===== config.mk =====
export PLATFORM = asap7
export DESIGN_NAME = idu_pipe
export DESIGN_NICKNAME = d
export VERILOG_FILES = /design/src/rtl/idu_pipe.sv
export SDC_FILE = /design/constraint.sdc
export NUM_CORES = 1
export LEC_CHECK = 0
export ABC_AREA = 1
export BUFFER_PORTS_ARGS = -buffer_cell BUFx2_ASAP7_75t_R
export CORE_ASPECT_RATIO = 1.4
export CORE_UTILIZATION = 59
export CORNER = TC
export CTS_CLUSTER_DIAMETER = 40
export DETAILED_ROUTE_END_ITERATION = 16
export MAX_ROUTING_LAYER = M5
export PLACE_DENSITY = 0.83
export SLEW_MARGIN = 0
export SYNTH_ARGS = -nofsm -noshare
export SYNTH_HDL_FRONTEND = slang
export SYNTH_SLANG_ARGS = --single-unit

===== constraint.sdc =====
# times in ps, capacitances in fF
create_clock -name clk -period 2020 [get_ports clk]
set_input_delay 404 -clock clk [delete_from_list [all_inputs] [get_ports clk]]
set_output_delay 404 -clock clk [all_outputs]
set_load 1 [all_outputs]

===== src/rtl/idu_pipe.sv =====
// Registered RV32I/RV64I+Zicsr decode stage: comb decode into a 2-entry skid FIFO,
// with RAW hazard stalling against in-flight writers, flush and illegal detection.
module idu_pipe #(
    parameter int unsigned DATA_LEN = 32,
    parameter int unsigned HZ_PORTS = 2,
    parameter logic [63:0] RST_PC   = 64'h8000_0000
) (
    input  logic                  clk,
    input  logic                  rst,
    input  logic                  flush,
    input  logic                  in_valid,
    output logic                  in_ready,
    input  logic [31:0]           in_inst,
    input  logic [DATA_LEN-1:0]   in_pc,
    input  logic [HZ_PORTS-1:0]   hz_valid,
    input  logic [5*HZ_PORTS-1:0] hz_rd,
    output logic                  out_valid,
    input  logic                  out_ready,
    output logic [DATA_LEN-1:0]   out_pc,
    output logic [4:0]            out_rs1,
    output logic [4:0]            out_rs2,
    output logic [4:0]            out_rd,
    output logic [DATA_LEN-1:0]   out_imm,
    output logic [11:0]           out_csr_addr,
    output logic [2:0]            out_funct3,
    output logic                  out_alt,
    output logic [7:0]            out_cls,
    output logic [2:0]            out_sys,
    output logic                  out_rd_wen
);

    localparam logic [6:0] OP_LUI    = 7'b0110111;
    localparam logic [6:0] OP_AUIPC  = 7'b0010111;
    localparam logic [6:0] OP_JAL    = 7'b1101111;
    localparam logic [6:0] OP_JALR   = 7'b1100111;
    localparam logic [6:0] OP_BRANCH = 7'b1100011;
    localparam logic [6:0] OP_LOAD   = 7'b0000011;
    localparam logic [6:0] OP_STORE  = 7'b0100011;
    localparam logic [6:0] OP_IMM    = 7'b0010011;
    localparam logic [6:0] OP_OP     = 7'b0110011;
    localparam logic [6:0] OP_SYSTEM = 7'b1110011;
    localparam logic [31:0] INST_NOP    = 32'h0000_0013;
    localparam logic [31:0] INST_ECALL  = 32'h0000_0073;
    localparam logic [31:0] INST_EBREAK = 32'h0010_0073;
    localparam logic [31:0] INST_MRET   = 32'h3020_0073;
    localparam bit IS32 = (DATA_LEN == 32);

    typedef struct packed {
        logic [DATA_LEN-1:0] pc;
        logic [DATA_LEN-1:0] imm;
        logic [4:0]          rs1;
        logic [4:0]          rs2;
        logic [4:0]          rd;
        logic [11:0]         csr_addr;
        logic [2:0]          funct3;
        logic                alt;
        logic [7:0]          cls;
        logic [2:0]          sys;
        logic                rd_wen;
    } entry_t;

    // Full decode of one instruction word into the FIFO payload.
    function automatic entry_t decode(input logic [31:0] inst, input logic [DATA_LEN-1:0] pc);
        entry_t     e;
        logic [6:0] opc;
        logic [2:0] f3;
        logic [6:0] f7;
        logic is_lui, is_auipc, is_jal, is_jalr, is_br, is_ld, is_st, is_opi, is_op, is_sys;
        logic is_csr, is_csr_i, is_ecall, is_ebreak, is_mret, known, ill;

        opc       = inst[6:0];
        f3        = inst[14:12];
        f7        = inst[31:25];
        is_lui    = (opc == OP_LUI);
        is_auipc  = (opc == OP_AUIPC);
        is_jal    = (opc == OP_JAL);
        is_jalr   = (opc == OP_JALR);
        is_br     = (opc == OP_BRANCH);
        is_ld     = (opc == OP_LOAD);
        is_st     = (opc == OP_STORE);
        is_opi    = (opc == OP_IMM);
        is_op     = (opc == OP_OP);
        is_sys    = (opc == OP_SYSTEM);
        is_csr    = is_sys && (f3 != 3'd0);
        is_csr_i  = is_sys && f3[2];
        is_ecall  = (inst == INST_ECALL);
        is_ebreak = (inst == INST_EBREAK);
        is_mret   = (inst == INST_MRET);
        known     = is_lui | is_auipc | is_jal | is_jalr | is_br | is_ld | is_st
                  | is_opi | is_op | is_sys;

        ill = (inst[1:0] != 2'b11) || !known;
        ill = ill || (is_br && (f3 == 3'd2 || f3 == 3'd3));
        ill = ill || (is_ld && (f3 == 3'd7 || (IS32 && (f3 == 3'd3 || f3 == 3'd6))));
        ill = ill || (is_op && !(f7 == 7'h00 || (f7 == 7'h20 && (f3 == 3'd0 || f3 == 3'd5))));
        // slli allows no high bits; srli/srai allow only inst[30]
        ill = ill || (is_opi && f3 == 3'd1 && (inst[31:26] != 6'd0 || (IS32 && inst[25])));
        ill = ill || (is_opi && f3 == 3'd5
                      && ({inst[31], inst[29:26]} != 5'd0 || (IS32 && inst[25])));
        ill = ill || (is_sys && f3 == 3'd4);
        ill = ill || (is_sys && f3 == 3'd0 && !(is_ecall || is_ebreak || is_mret));

        e.pc       = pc;
        e.rs1      = inst[19:15];
        e.rs2      = inst[24:20];
        e.rd       = inst[11:7];
        e.csr_addr = inst[31:20];
        e.funct3   = f3;
        e.alt      = inst[30];

        if (is_csr_i)
            e.imm = DATA_LEN'(inst[19:15]);
        else if (is_st)
            e.imm = DATA_LEN'($signed({inst[31:25], inst[11:7]}));
        else if (is_br)
            e.imm = DATA_LEN'($signed({inst[31], inst[7], inst[30:25], inst[11:8], 1'b0}));
        else if (is_lui || is_auipc)
            e.imm = DATA_LEN'($signed({inst[31:12], 12'b0}));
        else if (is_jal)
            e.imm = DATA_LEN'($signed({inst[31], inst[19:12], inst[20], inst[30:21], 1'b0}));
        else if (is_ld || is_opi || is_jalr || is_sys)
            e.imm = DATA_LEN'($signed(inst[31:20]));
        else
            e.imm = '0;

        if (ill) begin
            e.cls    = 8'h80;
            e.sys    = 3'b000;
            e.rd_wen = 1'b0;
        end else begin
            e.cls    = {1'b0, is_sys && f3 == 3'd0, is_csr, is_jalr, is_jal, is_br, is_st, is_ld};
            e.sys    = {is_ebreak, is_mret, is_ecall};
            e.rd_wen = (inst[11:7] != 5'd0)
                     && (is_op || is_opi || is_ld || is_lui || is_auipc
                         || is_jal || is_jalr || is_csr);
        end
        return e;
    endfunction

    localparam entry_t RST_ENTRY = decode(INST_NOP, DATA_LEN'(RST_PC));

    entry_t     ent0;
    entry_t     ent1;
    entry_t     dec;
    entry_t     head_e;
    logic       head;
    logic       tail;
    logic [1:0] count;
    logic [1:0] count_next;
    logic       hz_stall;
    logic       rs1_used;
    logic       rs2_used;
    logic       push;
    logic       pop;

    assign dec = decode(in_inst, in_pc);

    // RAW hazard check of the incoming word's source registers.
    always_comb begin
        hz_stall = 1'b0;
        rs1_used = !(in_inst[6:0] == OP_LUI || in_inst[6:0] == OP_AUIPC
                     || in_inst[6:0] == OP_JAL
                     || (in_inst[6:0] == OP_SYSTEM && in_inst[14]));
        rs2_used = (in_inst[6:0] == OP_BRANCH) || (in_inst[6:0] == OP_STORE)
                || (in_inst[6:0] == OP_OP);
        for (int unsigned i = 0; i < HZ_PORTS; i++) begin
            if (hz_valid[i] && hz_rd[5*i +: 5] != 5'd0
                && ((rs1_used && hz_rd[5*i +: 5] == in_inst[19:15])
                    || (rs2_used && hz_rd[5*i +: 5] == in_inst[24:20])))
                hz_stall = 1'b1;
        end
    end

    assign in_ready = !count[1] && !hz_stall && !flush;
    assign push     = in_valid && in_ready;
    assign pop      = out_valid && out_ready && !flush;

    always_comb begin
        count_next = count;
        if (flush)
            count_next = 2'd0;
        else if (push && !pop)
            count_next = count + 2'd1;
        else if (pop && !push)
            count_next = count - 2'd1;
    end

    // FIFO storage, pointers and registered valid.
    always_ff @(posedge clk or posedge rst) begin
        if (rst) begin
            ent0      <= RST_ENTRY;
            ent1      <= RST_ENTRY;
            head      <= 1'b0;
            tail      <= 1'b0;
            count     <= 2'd0;
            out_valid <= 1'b0;
        end else begin
            count     <= count_next;
            out_valid <= (count_next != 2'd0);
            if (flush) begin
                head <= 1'b0;
                tail <= 1'b0;
            end else begin
                if (push) begin
                    if (tail)
                        ent1 <= dec;
                    else
                        ent0 <= dec;
                    tail <= !tail;
                end
                if (pop)
                    head <= !head;
            end
        end
    end

    assign head_e       = head ? ent1 : ent0;
    assign out_pc       = head_e.pc;
    assign out_rs1      = head_e.rs1;
    assign out_rs2      = head_e.rs2;
    assign out_rd       = head_e.rd;
    assign out_imm      = head_e.imm;
    assign out_csr_addr = head_e.csr_addr;
    assign out_funct3   = head_e.funct3;
    assign out_alt      = head_e.alt;
    assign out_cls      = head_e.cls;
    assign out_sys      = head_e.sys;
    assign out_rd_wen   = head_e.rd_wen;

endmodule


==> results by group <==
Final layout
  • Share of layout cells above drive strength 1: 27.5%
  • ANT cells: 0
  • Cell area after layout: 198 um^2
  • Util after Layout: 68.5%
  • Most frequent cells in the layout: 306 x NOR2x1, 207 x DFFASRHQNx1, 207 x TIEHIx1
  • Area growth, synth to finish: 14.0%
  • Commonest non-fill, non-tap cell in the layout: NOR2x1
  • Final Net Count: 1676
  • Area of the multi-input gates: 78.6 um^2
  • Fill cells: 1582
  • Sequential Area: 78.5 um^2

Power and ir drop
  • Final Power: 0.000401 W
  • Lkg Pwr: 136 nW
  • Peak supply drop: 0.000709 V
  • Power per standard cell area: 2030 mW/mm^2

Logic synthesis
  • Seq cells post-synth: 207
  • Post-synth top area share: 45.2%
  • Main combinational cell family by area after synthesis: simple AND/OR/NAND/NOR gates
  • Mapped cell area: 174 um^2
  • Warnings from Yosys: 1
  • Area leader, netlist: DFFASRHQNx1
  • Compound-Gate Fraction of Synth Area: 21.4%
  • Syn Inst Count: 1259
  • Xor-xnor portion of the synthesized cell area: 2.03%
  • Post-synth cell types: 37
  • Simple logic cell fraction of the synthesized area: 21.9%
  • Syn avg cell area: 0.138 um^2
  • Synth top area cells: DFFASRHQNx1 45%, NOR2x1 15%, AO21x1 8.9%, AO21x2 8.4%, INVx1 3.5%
  • Adder-cell share of the synthesized area: 0%
  • Seq/Total Area, Yosys: 45.2%

Hold path
  • Worst min path class: reg2reg

CTS
  • Cts bufs inserted: 24
  • Hold buffer count at CTS: 0
  • Clock transition at the registers of the reported paths: 15 ps
  • CTS sink cnt: 207
  • Root Buffer: BUFx4
  • Worst-Skew Late Latency: 96 ps
  • Postcts setup bufs: 0
  • Clock H-tree levels: 1
  • CTS Buffer Depth: 3
  • CTS tree: built
  • # resized after CTS: 0

Critical path
  • Reg2reg start: count[1]$_DFF_PP0_
  • Worst setup path endpoint: in_ready
  • Worst EP arrival: 648 ps
  • CP Max Fanout: 10
  • R2R Setup Slk: 1539 ps
  • Worst r2r dst: ent1[40]$_DFFE_PP0P_
  • CP startpoint kind: input pin
  • Register-to-Register Path Depth: 7
  • Critical Path Sink Type: output pin
  • Crit. Startpoint: in_inst[4]
  • Crit Path Class: in2out
  • Critical Path RT: 1616 ps

Floorplan
  • Full die area: 368 um^2
  • Initial Util: 60.1%
  • Die W: 16.5 um
  • Die Height: 22.3 um
  • CORE AREA: 289 um^2
  • IO Pins: 190
  • Row cnt: 74

Drt
  • WL final: 3.46 mm
  • DR vias: 11.5k
  • DR iter-0 viols: 270
  • DR WL M3: 1.80 mm
  • Wire per inst: 1.97 um
  • TritonRoute pass-1 iters: 3
  • M4 WL post-DR: 382 um
  • Detail Route Antenna Nets: 0
  • Post-route DRC: 0
  • Routed M2 length: 1.16 mm
  • Number of vias per cell: 6.57

Placed design
  • Place WS: 969 ps
  • Cell Area, Placed: 191 um^2
  • Hpwl dp: 2.44 mm
  • IO Port Bufs: 189
  • GPL Wtd Cong: 0.600

Timing
  • FMAX: 951 MHz
  • Layout Skew: 6.51 ps
  • Fin crit share: 52.1%
  • Pins Over Slew Limit: 0
  • Relative slew margins: 12.6%
  • Final hold vios: 0
  • Final worst path period need: 1052 ps
  • Final setup fails: 0
  • Worst-margin pin slew: 280 ps
  • Setup TNS: 0 ps
  • Fin worst setup slack: 968 ps
  • Unrepaired setup endpoints after global routing: false

Global routing
  • GRT Overall Usage: 14.8%
  • GRT overflow: 0
  • Vias in the first global route: 10.8k
  • Largest net degree at the start of global routing: 125
  • First-pass GRT wire length: 5.51 mm

Outcome
  • Run status: finished, final reports clean

Job
  • Max Cap Viol: 0
Yosys cell counts (all sizes together):
cell       instances
AND3              18
INV              141
OR3                7
XOR2               3
AOI211             1
AND5               4
BUF               94
AND4               4
OAI21             20
AO32               1
DFFASRHQN        207
OAI22              6
OA21              10
AND2              11
NOR3               4
TIEHI              1
AO21             319
NAND3              6
OR4                3
NAND2             45
AOI21             20
NOR2             311
XNOR2             19
OA22               1
OA211              1
OR2                2
area by class of cell:
type,instances,share of cell area [%]
multi-input cells,816,39.7
well taps,148,2.18
clock buffers,38,3.03
clock inverters,2,0.0884
tie cells,207,4.57
repair buffers,198,7.62
flip-flops and latches,207,39.6
inverters,141,3.17
report_power, final:
group          switching, W  internal, W
Combinational     0.0000597    0.0000713
Sequential        0.0000267     0.000144
Clock             0.0000423    0.0000566
Total              0.000129     0.000272
critical path: stages:
cell and delay (ps):
BUFx2 26, INVx2 16, NOR2x2 16, NAND3x2 37, NAND2x2 39, NOR2x2 19
NAND2x1 12, AOI21x1 25, NOR3x2 23, BUFx2 26
metrics by stage:
stage | std cells | hold slack (ps)
2_1_floorplan | 1465 | 67.7
4_1_cts | 1756 | 69.6
6_report | 1757 | 69.7
3_5_place_dp | 1716 | 69.6
5_1_grt | 1757 | 71.5
3_3_place_gp | 1716 | 69.1
worst min-delay path by stage:
stage | start | to | slack [ps] | cells past startpoint
after floorplan | ent1[0]$_DFFE_PP0P_ | ent1[0]$_DFFE_PP0P_ | 68 | 2
after global placement | ent0[57]$_DFFE_PP0P_ | ent0[57]$_DFFE_PP0P_ | 69 | 2
after detailed placement | ent0[61]$_DFFE_PP0P_ | ent0[61]$_DFFE_PP0P_ | 70 | 2
after CTS | ent0[61]$_DFFE_PP0P_ | ent0[61]$_DFFE_PP0P_ | 70 | 2
after global routing | ent0[60]$_DFFE_PP0P_ | ent0[60]$_DFFE_PP0P_ | 72 | 2
final | ent0[61]$_DFFE_PP0P_ | ent0[61]$_DFFE_PP0P_ | 70 | 2
flip-flops by register name (all words and copies together) (netlist names):
| register | flops |
|---|---|
| ent1 | 101 |
| head | 1 |
| ent0 | 101 |
| count | 2 |
| out_valid | 1 |
| tail | 1 |
routing by layer:
metal / global-route usage [%] / share of wire (%) / vias up
M2: 26.3 / 33 / 6250
M5: 2.90 / 3.5 / 0
M7: - / 0 / -
M6: - / 0 / 0
M3: 23.9 / 52 / 712
M1: - / - / 4467
M4: 2.61 / 11 / 120
logic make-up (layout without fill, tap and decap cells):
group	Yosys count	after routing
AO/OA/AOI/OAI	379	379
buffers and inverters	235	379
XOR/XNOR	22	22
other	1	207
flip-flops	207	207
AND/OR/NAND/NOR	415	415
(Power assumes the default switching activity.)
